**src/rtl/dmem_responder.sv**
```systemverilog
// ============================================================================
// Module   : dmem_responder
// Brief    : Multi-cycle data-memory target for the MEM stage; stalls the
//            pipeline for LATENCY cycles per access and owns the word array.
//            Optional one-entry posted write buffer: DMEM_WRITE_BUFFER_EN.
// Revision : 1.0 - initial release
// ============================================================================
`default_nettype none

module dmem_responder #(
    parameter int ADDR_W  = 5,
    parameter int LATENCY = 2
) (
    input  logic              Clk,
    input  logic              Reset,
    input  logic              DMemR,
    input  logic              DMemW,
    input  logic [ADDR_W-1:0] DataAdr,
    input  logic [31:0]       DataIn,
    output logic [31:0]       DataOut,
    output logic              Stall,
    output logic              Ready
);

    localparam int         DEPTH   = 2**ADDR_W;
    localparam logic [3:0] c_latM1 = 4'(LATENCY - 1);

    typedef enum logic [1:0] {
        IDLE = 2'd0,
        WAIT = 2'd1,
        DONE = 2'd2
    } state_t;

    state_t            r_state;
    state_t            w_nextState;

    logic [31:0]       r_mem [DEPTH];
    logic [ADDR_W-1:0] r_addr;
    logic [31:0]       r_data;
    logic              r_isWrite;
    logic [3:0]        r_count;

    logic              w_req;
    logic              w_start;
    logic              w_loadOut;
    logic [ADDR_W-1:0] w_rdAdr;
    logic              w_memWe;
    logic [ADDR_W-1:0] w_memAdr;
    logic [31:0]       w_memData;
    logic              w_bufBusy;
    logic              w_post;

    assign w_req = DMemR | DMemW;

`ifdef DMEM_WRITE_BUFFER_EN
    localparam logic [3:0] c_lat = 4'(LATENCY);

    logic              r_bufValid;
    logic [ADDR_W-1:0] r_bufAddr;
    logic [31:0]       r_bufData;
    logic [3:0]        r_bufCount;
    logic              w_bufDrain;

    assign w_bufBusy  = r_bufValid;
    assign w_post     = DMemW & ~r_bufValid;
    assign w_bufDrain = r_bufValid & (r_bufCount == 4'd1);

    // Posted write retires on the edge ending its LATENCY-th cycle in the buffer.
    always_ff @(posedge Clk) begin
        if (Reset) begin
            r_bufValid <= 1'b0;
            r_bufAddr  <= '0;
            r_bufData  <= '0;
            r_bufCount <= 4'd0;
        end else if (r_state == IDLE && w_post) begin
            r_bufValid <= 1'b1;
            r_bufAddr  <= DataAdr;
            r_bufData  <= DataIn;
            r_bufCount <= c_lat;
        end else if (r_bufValid) begin
            r_bufCount <= r_bufCount - 4'd1;
            if (r_bufCount == 4'd1) begin
                r_bufValid <= 1'b0;
            end
        end
    end

    assign w_memWe   = ~Reset & (w_bufDrain | ((r_state == DONE) & r_isWrite));
    assign w_memAdr  = w_bufDrain ? r_bufAddr : r_addr;
    assign w_memData = w_bufDrain ? r_bufData : r_data;
`else
    assign w_bufBusy = 1'b0;
    assign w_post    = 1'b0;
    assign w_memWe   = ~Reset & (r_state == DONE) & r_isWrite;
    assign w_memAdr  = r_addr;
    assign w_memData = r_data;
`endif

    always_comb begin
        w_nextState = r_state;
        Stall       = 1'b0;
        Ready       = 1'b0;
        w_start     = 1'b0;
        w_loadOut   = 1'b0;
        w_rdAdr     = r_addr;
        case (r_state)
            IDLE: begin
                if (w_req) begin
                    if (w_bufBusy) begin
                        Stall = 1'b1;
                    end else if (w_post) begin
                        Ready = 1'b1;
                    end else begin
                        Stall       = 1'b1;
                        w_start     = 1'b1;
                        w_nextState = (LATENCY >= 2) ? WAIT : DONE;
                        // Single-cycle latency: read data lands on this same edge.
                        if (LATENCY == 1 && !DMemW) begin
                            w_loadOut = 1'b1;
                            w_rdAdr   = DataAdr;
                        end
                    end
                end
            end
            WAIT: begin
                Stall = 1'b1;
                if (r_count == 4'd1) begin
                    w_nextState = DONE;
                    w_loadOut   = ~r_isWrite;
                end
            end
            DONE: begin
                Ready       = 1'b1;
                w_nextState = IDLE;
            end
            default: w_nextState = IDLE;
        endcase
        if (Reset) begin
            Stall = 1'b0;
            Ready = 1'b0;
        end
    end

    always_ff @(posedge Clk) begin
        if (Reset) begin
            r_state   <= IDLE;
            DataOut   <= '0;
            r_addr    <= '0;
            r_data    <= '0;
            r_isWrite <= 1'b0;
            r_count   <= 4'd0;
        end else begin
            r_state <= w_nextState;
            if (w_start) begin
                r_addr    <= DataAdr;
                r_data    <= DataIn;
                r_isWrite <= DMemW;
                r_count   <= c_latM1;
            end else if (r_state == WAIT) begin
                r_count <= r_count - 4'd1;
            end
            if (w_loadOut) begin
                DataOut <= r_mem[w_rdAdr];
            end
        end
    end

    // Storage is deliberately outside the reset domain.
    always_ff @(posedge Clk) begin
        if (w_memWe) begin
            r_mem[w_memAdr] <= w_memData;
        end
    end

endmodule

`default_nettype wire

```
**config.mk**
```make
export PLATFORM = asap7
export DESIGN_NAME = dmem_responder
export DESIGN_NICKNAME = d
export VERILOG_FILES = /design/src/rtl/dmem_responder.sv
export SDC_FILE = /design/constraint.sdc
export NUM_CORES = 1
export LEC_CHECK = 0
export BUFFER_PORTS_ARGS = -buffer_cell BUFx2_ASAP7_75t_R
export CORE_MARGIN = 1
export CORE_UTILIZATION = 40
export CORNER = TC
export CTS_BUF_LIST = BUFx8_ASAP7_75t_R
export DETAILED_ROUTE_END_ITERATION = 12
export PLACE_DENSITY = 0.65
export SLEW_MARGIN = 40
export SYNTH_ARGS = -nofsm -noshare
export SYNTH_HDL_FRONTEND = slang
export SYNTH_SLANG_ARGS = --single-unit
export TNS_END_PERCENT = 5
```
**constraint.sdc**
```tcl
# times in ps, capacitances in fF
create_clock -name Clk -period 715 [get_ports Clk]
set_input_delay 143 -clock Clk [delete_from_list [all_inputs] [get_ports Clk]]
set_output_delay 143 -clock Clk [all_outputs]
set_load 0.5 [all_outputs]
```
==> results.md, run 1 <==
- The worst register-to-register path ends at DataOut[9]$_SDFFE_PP0P_.
- The max-capacitance violation count is 0.
- The number of pins exceeding their max-slew limit in the final report came to 0.
- The routed length per instance is 3.081 um.
- For this run, the total global-route usage over all layers was measured as 0.1069.
- For this design the top-level I/O count stands at 75.
- When the netlist entered floorplanning its net count stood at 5683.
- Counting along the longest clock path gives a buffer depth of 3.
- The most used flip-flop cell after synthesis is DFFHQNx1_ASAP7_75t_R.
- For this block, the routed nets add up to 18410 um of wire.
- The layout filler cell count is 8590.
- The setup total negative slack is 0 ps.
- Clock tree synthesis found a total of between 1000 and 1500 sinks.
- Dividing the synthesized area by the synthesized cell count gives approximately 0.13 um^2.
- The largest driver fanout on the critical path is 65.
- Entering global routing, the biggest net connects 139 pins.
- Summed over all layers, the global routing overflow is 0.
- The worst setup path is captured at a flop.
- The finished layout holds 5975 standard cells, fillers aside.
- The share of flip-flops with an asynchronous set or reset is 0.
- Once placement completed, the tool counted placed cells totaling 5733.
- The worst clock skew on the final layout is 9.127 ps.
- CTS placed an instance of BUFx8_ASAP7_75t_R at the clock tree root.
- Of the synthesized area, sequential elements account for 0.4345.
- In this run the number of H-tree levels came out at 4.
- The overall power of the completed layout is 4.165 mW.
- Dividing the final minimum period by the clock period gives 0.7410.
- The number of warnings reported in the yosys synthesis log is 1.
- By area, the combinational part of the netlist is dominated by compound AO/OA/AOI/OAI gates.
- The slew at the pin closest to its max-slew limit is 199.2 ps.
- The count of nets left with antenna violations once routing finished came out at 0.
- The area growth from synthesis to layout is 4.681%.
- The data arrival time at the worst-slack endpoint is 633 ps.
- The net count of the finished layout is 5535.
- The worst hold path passes through 2 cells.
- The worst-case reg-to-reg path depth is 7.
- The worst setup path is launched from a flop.
- The power density over cell area is 5390 nW/um^2.
- The CTS tree is done.
- The flow ran to the end, and the final reports show no timing, DRC or antenna violations.
- The die is between 40 and 50 um tall.
- The floorplan step defined a die boundary enclosing 2021 um^2.
- The placeable core region is 1831 um^2.
- Setup violations remaining at the end of the flow were counted as 0.
- The relative slew slack is 0.3774.
- The leakage dissipation is 810.6 nW.
- The category of the critical setup timing path is flop to flop.
- The maximum clock frequency is 1888 MHz.
- The register-to-register setup slack is 185 ps.
- Setup repair after global routing left no endpoint under its margin.
- The final design utilization is 0.4220.
- For this configuration, the core starts out at a cell density of 0.4031.
- The post-synthesis share of cell area spent on full adders, half adders and majority gates is 0.
- The most area-hungry cell type in the Yosys netlist is DFFHQNx1_ASAP7_75t_R.
- Before antenna repair, the detailed router went through 4 iterations.
- The number of different library cells used by synthesis comes to 36.
- Gates resized during post-CTS repair numbered 0.
- The most critical setup path has its startpoint at r_addr[1]$_SDFFE_PP0P_.
- The worst-case setup slack after placement is 162.6 ps.
- The library cell used most frequently in the layout, excluding fill and tap cells, is NAND2x1_ASAP7_75t_R.
- Yosys attributes the largest share of cell area to DFFHQNx1_ASAP7_75t_R (43%), OA21x2_ASAP7_75t_R (15%), NAND2x1_ASAP7_75t_R (14%), OA211x2_ASAP7_75t_R (5.1%), BUFx2_ASAP7_75t_R (4.5%).
- In this run the critical register-to-register path is launched from r_addr[1]$_SDFFE_PP0P_.
- In this run the cell area of the synthesized design comes to 738.2 um^2.
- The endpoint of the most critical setup path is DataOut[9]$_SDFFE_PP0P_.
- The congestion estimate from routability-driven global placement came to ~0.58.
- Input and output buffers added on the ports amount to 74.
- The hold-fix buffer count after cts is 0.
- Buffers added to address setup during post-CTS repair amount to 0.
- In this run the worst hold path is classified as primary input to flop.
- The total number of vias is slightly above 50000.
- 0 antenna diodes ended up in the layout.
- The simple-gate area share of the yosys netlist is 0.1912.
- STA puts the critical path data required time at 818 ps.
- The top cell type's share of synthesized area is 0.4345.
- The number of rows created at floorplan is roughly 160.
- In the final layout, the share of cells above drive strength 1 is 0.3805.
- Of the total synthesized cell area, the portion taken by XOR and XNOR cells is 0.0004345.
- The number of DRC violations after detailed routing is 0.
- The floorplan die width is approximately 45 um.
- The clock buffer count from CTS is 136.
- The synthesized instance count is 5642.
- The number of global-route vias before repair came to 43345.
- Detailed placement ended at an HPWL of 11680 um.
- The clock latency on the worst-skew pair is 111 ps.
- The number of hold-slack violations in the final timing report came to 0.
- Dividing the detail-routed via count by the number of cells gives 8.518.
- In this run, the number of DRC markers left after iteration 0 of detailed routing was 998.
- The first global-routing pass estimated 26700 um of wire.
- The maximum vdd drop is 2.208 mV.
- The top cell types in the final layout, fill and taps aside, are NAND2x1_ASAP7_75t_R (1145), OA21x2_ASAP7_75t_R (1099), DFFHQNx1_ASAP7_75t_R (1098).
- After clock tree synthesis, the clock-pin slew on the worst setup and hold paths is 15 ps.
- After layout, the worst setup slack is 185.2 ps.
- The synthesis-stage register bit count is 1100.
- The shortest clock period the worst path allows after layout is 529.8 ps.
- The area fraction in compound gates after synthesis is 0.2926.
[per-stage QoR]
stage	area (um^2)	hold slack, ps
floorplan	738.2	62.56
global placement	725.2	63.69
detailed placement	733.6	63.91
CTS	766.8	38.68
global route	772.8	39.82
finish	772.8	55.20
[metal layers]
layer | GRT usage | vias up | routed length, um
M7 | 0 | - | 0
M4 | 0.03379 | 304 | 2086
M2 | 0.2592 | 28913 | 7240
M3 | 0.2125 | 2963 | 8738
M5 | 0.01612 | 10 | 329
M6 | 0 | 0 | 16
M1 | - | 18708 | -
[registers in the layout, indices dropped and copies added, names as in the netlist]
signal	cells
r_isWrite	1
r_addr	5
r_state	2
r_data	32
r_count	4
DataOut	32
r_mem	1024
[worst max-delay path, stage by stage (launching register included)]
cell and delay, ps:
DFFHQNx3_ASAP7_75t_R 119, INVx8_ASAP7_75t_R 46, BUFx24_ASAP7_75t_R 47, BUFx6f_ASAP7_75t_R 70, OAI21x1_ASAP7_75t_R 21, AO222x2_ASAP7_75t_R 48, OR5x1_ASAP7_75t_R 62, OA31x2_ASAP7_75t_R 31
[cell type report]
class / count / area (um^2) / area share
tap: 396 / 11.55 / 0.01494
sequential: 1100 / 320.8 / 0.4151
multi-input combinational: 3587 / 357.5 / 0.4626
clock buffer: 170 / 29.74 / 0.03849
timing repair buffer: 254 / 31.41 / 0.04064
clock inverter: 53 / 3.470 / 0.004490
inverter: 415 / 18.36 / 0.02375
[cells in the mapped netlist, types with 34 or more instances]
library cell / number
OA21x2_ASAP7_75t_R: 1099
OA31x2_ASAP7_75t_R: 40
BUFx2_ASAP7_75t_R: 454
AO22x1_ASAP7_75t_R: 38
OR2x2_ASAP7_75t_R: 116
AOI21x1_ASAP7_75t_R: 38
OAI21x1_ASAP7_75t_R: 107
AO21x1_ASAP7_75t_R: 266
NAND2x1_ASAP7_75t_R: 1145
BUFx3_ASAP7_75t_R: 69
OR3x1_ASAP7_75t_R: 189
DFFHQNx1_ASAP7_75t_R: 1100
OA211x2_ASAP7_75t_R: 325
OR5x1_ASAP7_75t_R: 34
INVx1_ASAP7_75t_R: 412
[power by group]
part / switching (mW) / internal (mW)
logic: 0.405 / 0.319
clock network: 0.670 / 0.819
registers: 0.0465 / 1.91
[logic make-up after synthesis]
| group | Yosys count |
|---|---|
| xor gates and xnor gates | 2 |
| buffers and inverters | 955 |
| DFF | 1100 |
| and+or+nand+nor | 1589 |
| AOI/OAI and AO/OA | 1996 |
[worst min path at each step]
stage,start,endpoint,slack [ps]
after global placement,r_data[29]$_SDFFE_PP0P_,r_data[29]$_SDFFE_PP0P_,64
after floorplan,r_mem[31][21]$_DFFE_PP_,r_mem[31][21]$_DFFE_PP_,63
final,DataAdr[1],r_addr[1]$_SDFFE_PP0P_,55
after CTS,DataAdr[1],r_addr[1]$_SDFFE_PP0P_,39
after global routing,DataAdr[1],r_addr[1]$_SDFFE_PP0P_,40
after detailed placement,r_data[16]$_SDFFE_PP0P_,r_data[16]$_SDFFE_PP0P_,64
(Power assumes the default switching activity.)
==> inputs of run 2 (changes only) <==
--- a/config.mk
+++ b/config.mk
@@ -5,13 +5,14 @@
 export SDC_FILE = /design/constraint.sdc
 export NUM_CORES = 1
 export LEC_CHECK = 0
+export ABC_AREA = 1
 export BUFFER_PORTS_ARGS = -buffer_cell BUFx2_ASAP7_75t_R
 export CORE_MARGIN = 1
 export CORE_UTILIZATION = 40
 export CORNER = TC
 export CTS_BUF_LIST = BUFx8_ASAP7_75t_R
 export DETAILED_ROUTE_END_ITERATION = 12
-export PLACE_DENSITY = 0.65
+export PLACE_DENSITY = 0.67
 export SLEW_MARGIN = 40
 export SYNTH_ARGS = -nofsm -noshare
 export SYNTH_HDL_FRONTEND = slang
==> constraint.sdc (replaced) <==
# times in ps, capacitances in fF
create_clock -name Clk -period 440 [get_ports Clk]
set_input_delay 88 -clock Clk [delete_from_list [all_inputs] [get_ports Clk]]
set_output_delay 88 -clock Clk [all_outputs]
set_load 0.5 [all_outputs]
==> results.md, run 2 <==
- Traced cell by cell, the critical path runs through BUFx10 > BUFx24 > BUFx24 > OR2x2 > AOI21x1 > OAI21x1 > NAND2x1 > NOR3x1 > AOI21x1.
- The clock slew at the register clock pins of the worst setup and hold paths came to 15 ps (about the same).
- STA classifies the critical path startpoint as a flop.
- The relative slew slack is 0.1908 (-0.1867).
- The worst setup slack after layout is -1.476 ps (-186.7 ps).
- The number of pins exceeding their max-slew limit in the final report was 0 (unchanged).
- Ranked by flip-flop count, first place goes to r_mem.
- The floorplan die width came to 46.03 um (+2.4%).
- The number of hold-slack violations in the final timing report is 0 (unchanged).
- The effective utilization at floorplan came to 0.4033 (about the same).
- The slew at the pin closest to its max-slew limit was 259.0 ps (+59.73 ps).
- The via count normalized by instance count is 7.584 (-11%).
- Setup repair after global routing left no endpoint under its margin.
- The clock latency on the worst-skew pair is 110 ps (about the same).
- The level count of the clock H-tree is 4 (unchanged).
- The cell at the slowest stage of the critical path is DFFHQNx3_ASAP7_75t_R.
- The global-route congestion overflow total is 0 (unchanged).
- By instance count, the leading cell after synthesis is DFFHQNx1_ASAP7_75t_R.
- The checks that failed: negative setup slack.
- The total instance count after detailed placement is 6380 (+11%).
- The leakage dissipation was 781.5 nW (-3.6%).
- The detailed-routing iteration count for the pre-antenna-repair pass came to 4 (unchanged).
- The final RePlAce weighted congestion is 0.5591 (-3.3%).
- The cell sitting at the root of the clock tree is a BUFx8_ASAP7_75t_R.
- The sum of routed wire length over all layers is 17880 um (-2.9%).
- The shortest clock period the worst path allows after layout is 441.5 ps (-88.32 ps).
- The sequential area share after synthesis is 0.4137 (-0.02083).
- By startpoint and endpoint, the worst setup path is classified as flop to flop.
- In the synthesized netlist the dominant register cell turns out to be DFFHQNx1_ASAP7_75t_R.
- The violation count after the first detailed-route iteration is 837 (-16%).
- The top-level I/O count was 75 (unchanged).
- The final design utilization is 0.4221 (about the same).
- The worst clock skew on the final layout is 8.751 ps (-0.3756 ps).
- The number of rows created at floorplan is 162 (+2.5%).
- The number of DRC violations after detailed routing came to 0 (unchanged).
- The count of antenna-violating nets left after detailed routing is 0 (unchanged).
- The total die area came to 2119 um^2 (+4.8%).
- The worst setup path is captured at a flop.
- Sorting the synthesized cells by how often they occur yields DFFHQNx1_ASAP7_75t_R (1100), NOR2x1_ASAP7_75t_R (1063), INVx1_ASAP7_75t_R (839), AO21x1_ASAP7_75t_R (735), NAND2x1_ASAP7_75t_R (479).
- The routed length per instance is 2.681 um (-13%).
- The number of nets in the layout was 6205 (+12%).
- The largest driver fanout on the critical path is 61 (-6.2%).
- Leaving out fill and tap cells, the most frequent cells in the layout are DFFHQNx1_ASAP7_75t_R (1098), NOR2x1_ASAP7_75t_R (1063), INVx1_ASAP7_75t_R (861).
- The run finished, with violations left.
- The post-synthesis net count is 6271 (+10%).
- The area added between synthesis and finish came to 4.657% (about the same).
- The die height is 46.03 um (+2.4%).
- The power density over cell area is 8691 nW/um^2 (+61%).
- The clock sink total is 1100 (unchanged).
- The CTS tree is done.
- The unique cell type count in the Yosys netlist is 30 (-17%).
- The layout filler cell count is 8999 (+4.8%).
- The maximum number of pins on one net before global-route repair was 94 (-32%).
- The data arrival time at the worst-slack endpoint is 534 ps (-99 ps).
- The maximum vdd drop was 3.843 mV (+74%).
- The number of global-route vias before repair was 44561 (+2.8%).
- The maximum clock frequency is 2265 MHz (+20%).
- Sorting the synthesized cells by area gives the leading types as DFFHQNx1_ASAP7_75t_R (41%), NOR2x1_ASAP7_75t_R (12%), AO21x1_ASAP7_75t_R (8.3%), AOI21x1_ASAP7_75t_R (6.3%), NAND2x1_ASAP7_75t_R (5.4%).
- The type of the most critical hold path is primary input to flop.
- The fraction of layout instances using a drive strength above 1 is 0.1813 (-0.1993).
- The total number of vias was 50561 (-0.66%).
- The most common library cell in the layout ignoring fill and taps is DFFHQNx1_ASAP7_75t_R.
- The top cell type's share of synthesized area was 0.4137 (-0.02083).
- The largest registers in the layout are r_mem (1024), DataOut (32), r_data (32).
- The placeable core region was 1923 um^2 (+5.0%).
- The final non-filler cell total is 6667 (+12%).
- The number of inserted diodes came to 0 (unchanged).
- The max-capacitance violation count is 0 (unchanged).
- The number of warnings reported in the yosys synthesis log is 1 (unchanged).
- The number of buffers on the longest clock path is 3 (unchanged).
- The most area-hungry cell type in the Yosys netlist is DFFHQNx1_ASAP7_75t_R.
- The first-pass GRT wire length came to 26310 um (-1.5%).
- The half-perimeter wire length after placement came to 10950 um (-6.2%).
- The number of buffers added for setup after CTS is 0 (unchanged).
- The worst-case setup slack after placement is 22.34 ps (-140.3 ps).
- The synthesis-stage register bit count is 1100 (unchanged).
- The share of flip-flops with an asynchronous set or reset came to 0 (unchanged).
- The number of setup violations in the final report was 1 (+1).
- The number of input and output port buffers inserted is 74 (unchanged).
- The largest stage delay on the critical path is 104 ps (-15 ps).
- The overall fraction of global-route tracks in use is 0.1005 (-0.006363).
- The data required time of the worst path came to 532 ps (-286 ps).
- The mean instance size in the synthesized netlist was 0.1245 um^2 (-4.9%).
- The synthesized instance count is 6230 (+10%).
- The flip-flop count of the largest register, all copies and words added is 1024 (unchanged).
- The clock buffer count from CTS is 137 (+0.74%).
- The post-route fraction of the period consumed by the critical path is 1.003 (+0.2624).
- The post-synth design cell area is 775.4 um^2 (+5.0%).
## run 2: cell count changes in the layout (fill, tap and decap cells not counted), sizes merged, moves of 40 or more
| cell | before | now |
|---|---|---|
| OR3 | 189 | 1 |
| NOR2 | 29 | 1095 |
| OA31 | 40 | 0 |
| OA21 | 1099 | 4 |
| INV | 466 | 902 |
| OAI21 | 107 | 163 |
| NAND2 | 1158 | 483 |
| OA211 | 325 | 0 |
| AO21 | 266 | 1058 |
| AOI22 | 0 | 186 |
| OR2 | 117 | 265 |
| AOI21 | 38 | 422 |
## run 2: through the flow
stage / cell area [um^2] / hold slack [ps] / TNS (ps) / power, mW
floorplan: 775.4 / 63.64 / 0 / 4.403
global placement: 768.2 / 64.16 / 0 / 4.623
detailed placement: 770.1 / 64.55 / 0 / 4.637
CTS: 807.4 / 4.079 / 0 / 7.046
global route: 811.5 / 4.461 / 0 / 7.244
finish: 811.5 / 17.11 / -1.476 / 7.053
## run 2: path summary, 6_finish.rpt
check / startpoint / endpoint / depth (start not counted) / slack [ps]
max: r_addr[0]$_SDFFE_PP0P_ / DataOut[10]$_SDFFE_PP0P_ / 9 / -1
min: DataIn[31] / r_data[31]$_SDFFE_PP0P_ / 3 / 17
max reg2reg: r_addr[0]$_SDFFE_PP0P_ / DataOut[10]$_SDFFE_PP0P_ / 9 / -1
min reg2reg: r_data[22]$_SDFFE_PP0P_ / r_data[22]$_SDFFE_PP0P_ / 2 / 65
## run 2: area by class of cell
cell class              instances  area, um^2  share of cell area
clock buffers                 174       30.44             0.03751
clock inverters                62       4.053            0.004995
inverters                     842       37.11             0.04572
multi-input cells            3802       374.6              0.4617
flip-flops and latches       1100       320.8              0.3953
well taps                     406       11.84             0.01459
repair buffers                281       32.63             0.04021
## run 2: layer usage
metal	GRT usage	up-vias	wire [um]	share of wire
M1	-	19535	-	-
M2	0.2554	28138	7481	0.42
M3	0.1962	2608	8253	0.46
M4	0.02193	278	1804	0.10
M5	0.01643	2	330	0.018
M6	0.0003204	0	6	0.00034
M7	0	-	0	0
## run 2: logic make-up (layout without fill, tap and decap cells)
| logic type | after synthesis | in the layout | share of synthesized area |
|---|---|---|---|
| AOI/OAI and AO/OA | 1903 | 1903 | 0.2626 |
| buffers and inverters | 1328 | 1359 | 0.1032 |
| DFF | 1100 | 1100 | 0.4137 |
| and+or+nand+nor | 1899 | 1899 | 0.2206 |
## run 2: worst max-delay path: cells and delay by family (launching register included)
kind,cells,cell delay [ps]
buffers and inverters,3,127
DFF,1,104
AOI/OAI and AO/OA,3,47
and+or+nand+nor,3,81
## run 2: power breakdown
group          leakage [nW]  switching, mW  internal, mW
logic                   503          0.896         0.545
registers               234         0.0536          3.08
clock network          44.7           1.11          1.37
total                   781           2.06          5.00
## run 2: what timing repair did
action,in CTS,in global routing
gates resized for setup,0,0
hold buffers,38,0
hold endpoints to repair,38,0
==> inputs of run 3 (changes only) <==
--- a/config.mk
+++ b/config.mk
@@ -6,12 +6,12 @@
 export NUM_CORES = 1
 export LEC_CHECK = 0
 export ABC_AREA = 1
-export BUFFER_PORTS_ARGS = -buffer_cell BUFx2_ASAP7_75t_R
 export CORE_MARGIN = 1
 export CORE_UTILIZATION = 40
 export CORNER = TC
 export CTS_BUF_LIST = BUFx8_ASAP7_75t_R
 export DETAILED_ROUTE_END_ITERATION = 12
+export DONT_BUFFER_PORTS = 1
 export PLACE_DENSITY = 0.67
 export SLEW_MARGIN = 40
 export SYNTH_ARGS = -nofsm -noshare
==> results.md, run 3 (synthesis results as in run 2) <==
- The flow ran to the end, and the final reports show no timing, DRC or antenna violations.
- The number of pins exceeding their max-slew limit in the final report is 0 (unchanged).
- The level count of the clock H-tree is 4 (unchanged).
- For hold timing, the worst endpoint is r_addr[0]$_SDFFE_PP0P_.
- The number of global-route vias before repair is 44270 (-0.65%).
- The most common library cell in the layout ignoring fill and taps is DFFHQNx1_ASAP7_75t_R.
- The library cells used most frequently in the layout, excluding fill and tap cells, are DFFHQNx1_ASAP7_75t_R (1098), NOR2x1_ASAP7_75t_R (1063), INVx1_ASAP7_75t_R (867).
- The max-capacitance violation count is 0 (unchanged).
- The maximum vdd drop is 3.542 mV (-7.8%).
- The first-pass GRT wire length is 26040 um (-1.0%).
- The tightest min-delay check is of the primary input to flop type.
- The slowest stage of the critical path belongs to the cell DFFHQNx3_ASAP7_75t_R.
- The beginning of the worst hold path is DataAdr[0].
- The overall fraction of global-route tracks in use is 0.09946 (-0.001047).
- The placeable core region is 1923 um^2 (unchanged).
- The hold-fix buffer count after cts was 81 (+110%).
- The detailed-routing iteration count for the pre-antenna-repair pass is 4 (unchanged).
- The slew at the pin closest to its max-slew limit came to 207.3 ps (-51.70 ps).
- The worst hold path depth is 3 (unchanged).
- The number of buffers added for setup after CTS is 0 (unchanged).
- The maximum clock frequency came to 2370 MHz (+4.6%).
- The leakage dissipation was 776.3 nW (-0.66%).
- The number of setup violations in the final report is 0 (-1).
- The clock slew at the register clock pins of the worst setup and hold paths came to 16 ps (about the same).
- The floorplan die width came to 46.03 um (unchanged).
- The number of nets in the layout was 6169 (-0.58%).
- The count of cells resized by post-cts repair was 0 (unchanged).
- The worst-case reg-to-reg path depth was 9 (unchanged).
- The number of input and output port buffers inserted is 0 (-100%).
- The setup total negative slack is 0 ps (+1.476 ps).
- The total instance count after detailed placement was 6311 (-1.1%).
- The clock buffer count from CTS is 132 (-3.6%).
- The effective utilization at floorplan is 0.4033 (unchanged).
- The summed area of non-filler cells in the final layout is 807.6 um^2 (-0.49%).
- The clock root buffer is BUFx8_ASAP7_75t_R.
- The final non-filler cell total is 6631 (-0.54%).
- The shortest clock period the worst path allows after layout is 421.9 ps (-19.57 ps).
- The relative slew slack was 0.3523 (+0.1616).
- Walking the worst path, the cells encountered are INVx4 > NOR2x1 > BUFx10 > BUFx24 > BUFx24 > AOI22x1 > AOI21x1 > AOI211x1 > AOI21x1.
- The sum of routed wire length over all layers came to 17690 um (-1.1%).
- More flip-flops sit in one register than any other, and that register is r_mem.
- The largest driver fanout on the critical path is 35 (-43%).
- The data arrival time at the worst-slack endpoint came to 520 ps (-14 ps).
- The global-route congestion overflow total is 0 (unchanged).
- The CTS tree is done.
- The clock sink total is 1100 (unchanged).
- The largest stage delay on the critical path is 91 ps (-13 ps).
- The number of buffers on the longest clock path was 3 (unchanged).
- The clock latency on the worst-skew pair is 109 ps (about the same).
- The fraction of layout instances using a drive strength above 1 was 0.1756 (-0.005699).
- The layout filler cell count was 8997 (-0.022%).
- The number of rows created at floorplan is 162 (unchanged).
- The final design utilization is 0.4200 (-0.002070).
- The maximum number of pins on one net before global-route repair is 94 (unchanged).
- Compared with the post-synthesis result, the final layout area differs by 4.144%.
- The violation count after the first detailed-route iteration is 891 (+6.5%).
- The final RePlAce weighted congestion came to 0.5621 (+0.54%).
- The register-to-register setup slack is 18 ps (+20 ps).
- The flip-flop count of the largest register, all copies and words added is 1024 (unchanged).
- The total number of vias is 49965 (-1.2%).
- The worst clock skew on the final layout was 8.871 ps (+0.1199 ps).
- The half-perimeter wire length after placement is 10810 um (-1.3%).
- The worst-case setup slack after placement is 23.40 ps (+1.055 ps).
- The number of DRC violations after detailed routing is 0 (unchanged).
- The total cell area at the placement stage is 765.0 um^2 (-0.66%).
- Setup repair after global routing left no endpoint under its margin.
- The startpoint type of the worst setup path is a flop.
- The number of hold-slack violations in the final timing report is 0 (unchanged).
- The data required time of the worst path came to 538 ps (+6 ps).
- STA classifies the critical path endpoint as a flop.
- The top-level I/O count is 75 (unchanged).
- The worst setup slack after layout is 18.10 ps (+19.57 ps).
- The total die area is 2119 um^2 (unchanged).
- The worst slack on hold paths was 17.52 ps (+0.4125 ps).
- The via count normalized by instance count is 7.535 (-0.64%).
- The critical register-to-register path startpoint is r_addr[1]$_SDFFE_PP0P_.
- The routed length per instance is 2.667 um (-0.53%).
- The setup path with the least slack is of type flop to flop.
- The power density over cell area is 8652 nW/um^2 (-0.45%).
- The number of inserted diodes was 0 (unchanged).
- The post-route fraction of the period consumed by the critical path was 0.9589 (-0.04448).
- The count of antenna-violating nets left after detailed routing was 0 (unchanged).
- The die height is 46.03 um (unchanged).
- The overall power of the completed layout is 6.987 mW (-0.93%).
- The endpoint identified for the worst register-to-register timing path is DataOut[3]$_SDFFE_PP0P_.
- In the final layout, the registers with the most flip-flops are r_mem (1024), DataOut (32), r_data (32).
==> run 3: changes by cell type in the layout (fill, tap and decap cells not counted), sizes merged <==
| cell | delta |
|---|---|
| CKINVDC | -2 |
| BUF | -33 |
| INV | -1 |
==> run 3: worst max-delay path by stage <==
stage                                       from                 endpoint  slack [ps]
after CTS                 r_addr[0]$_SDFFE_PP0P_  r_mem[26][23]$_DFFE_PP_          72
after global routing      r_addr[1]$_SDFFE_PP0P_  DataOut[3]$_SDFFE_PP0P_          14
after global placement                     Reset  r_mem[15][16]$_DFFE_PP_          28
after detailed placement                   Reset  r_mem[15][10]$_DFFE_PP_          23
after floorplan                            Reset   r_mem[1][31]$_DFFE_PP_         104
final                     r_addr[1]$_SDFFE_PP0P_  DataOut[3]$_SDFFE_PP0P_          18
==> run 3: layout make-up <==
class	instances	area, um^2	share of cell area
repair buffers	250	29.96	0.03710
multi-input cells	3802	374.6	0.4639
clock inverters	59	3.062	0.003791
flip-flops and latches	1100	320.8	0.3973
well taps	406	11.84	0.01466
clock buffers	172	30.09	0.03726
inverters	842	37.14	0.04598
==> run 3: critical path, delay by kind of cell, from the launching register on <==
family                 cells  cell delay [ps]
AO/OA/AOI/OAI              4              103
flip-flops                 1               91
AND/OR/NAND/NOR            1               27
buffers and inverters      4              140
==> run 3: metal layers <==
metal  track usage  wire [um]  vias up
M7               0          0        -
M6               0         18        0
M5         0.01407        273        6
M4         0.02429       1778      278
M3          0.1992       8399     2520
M2          0.2463       7216    27698
M1               -          -    19463
==> run 3: power by group <==
| part | internal (mW) | switching (mW) | leakage [nW] | total (mW) |
|---|---|---|---|---|
| clock network | 1.34 | 1.08 | 43.4 | 2.42 |
| registers | 3.08 | 0.0491 | 234 | 3.13 |
| logic | 0.541 | 0.893 | 499 | 1.43 |
| total | 4.97 | 2.02 | 776 | 6.99 |
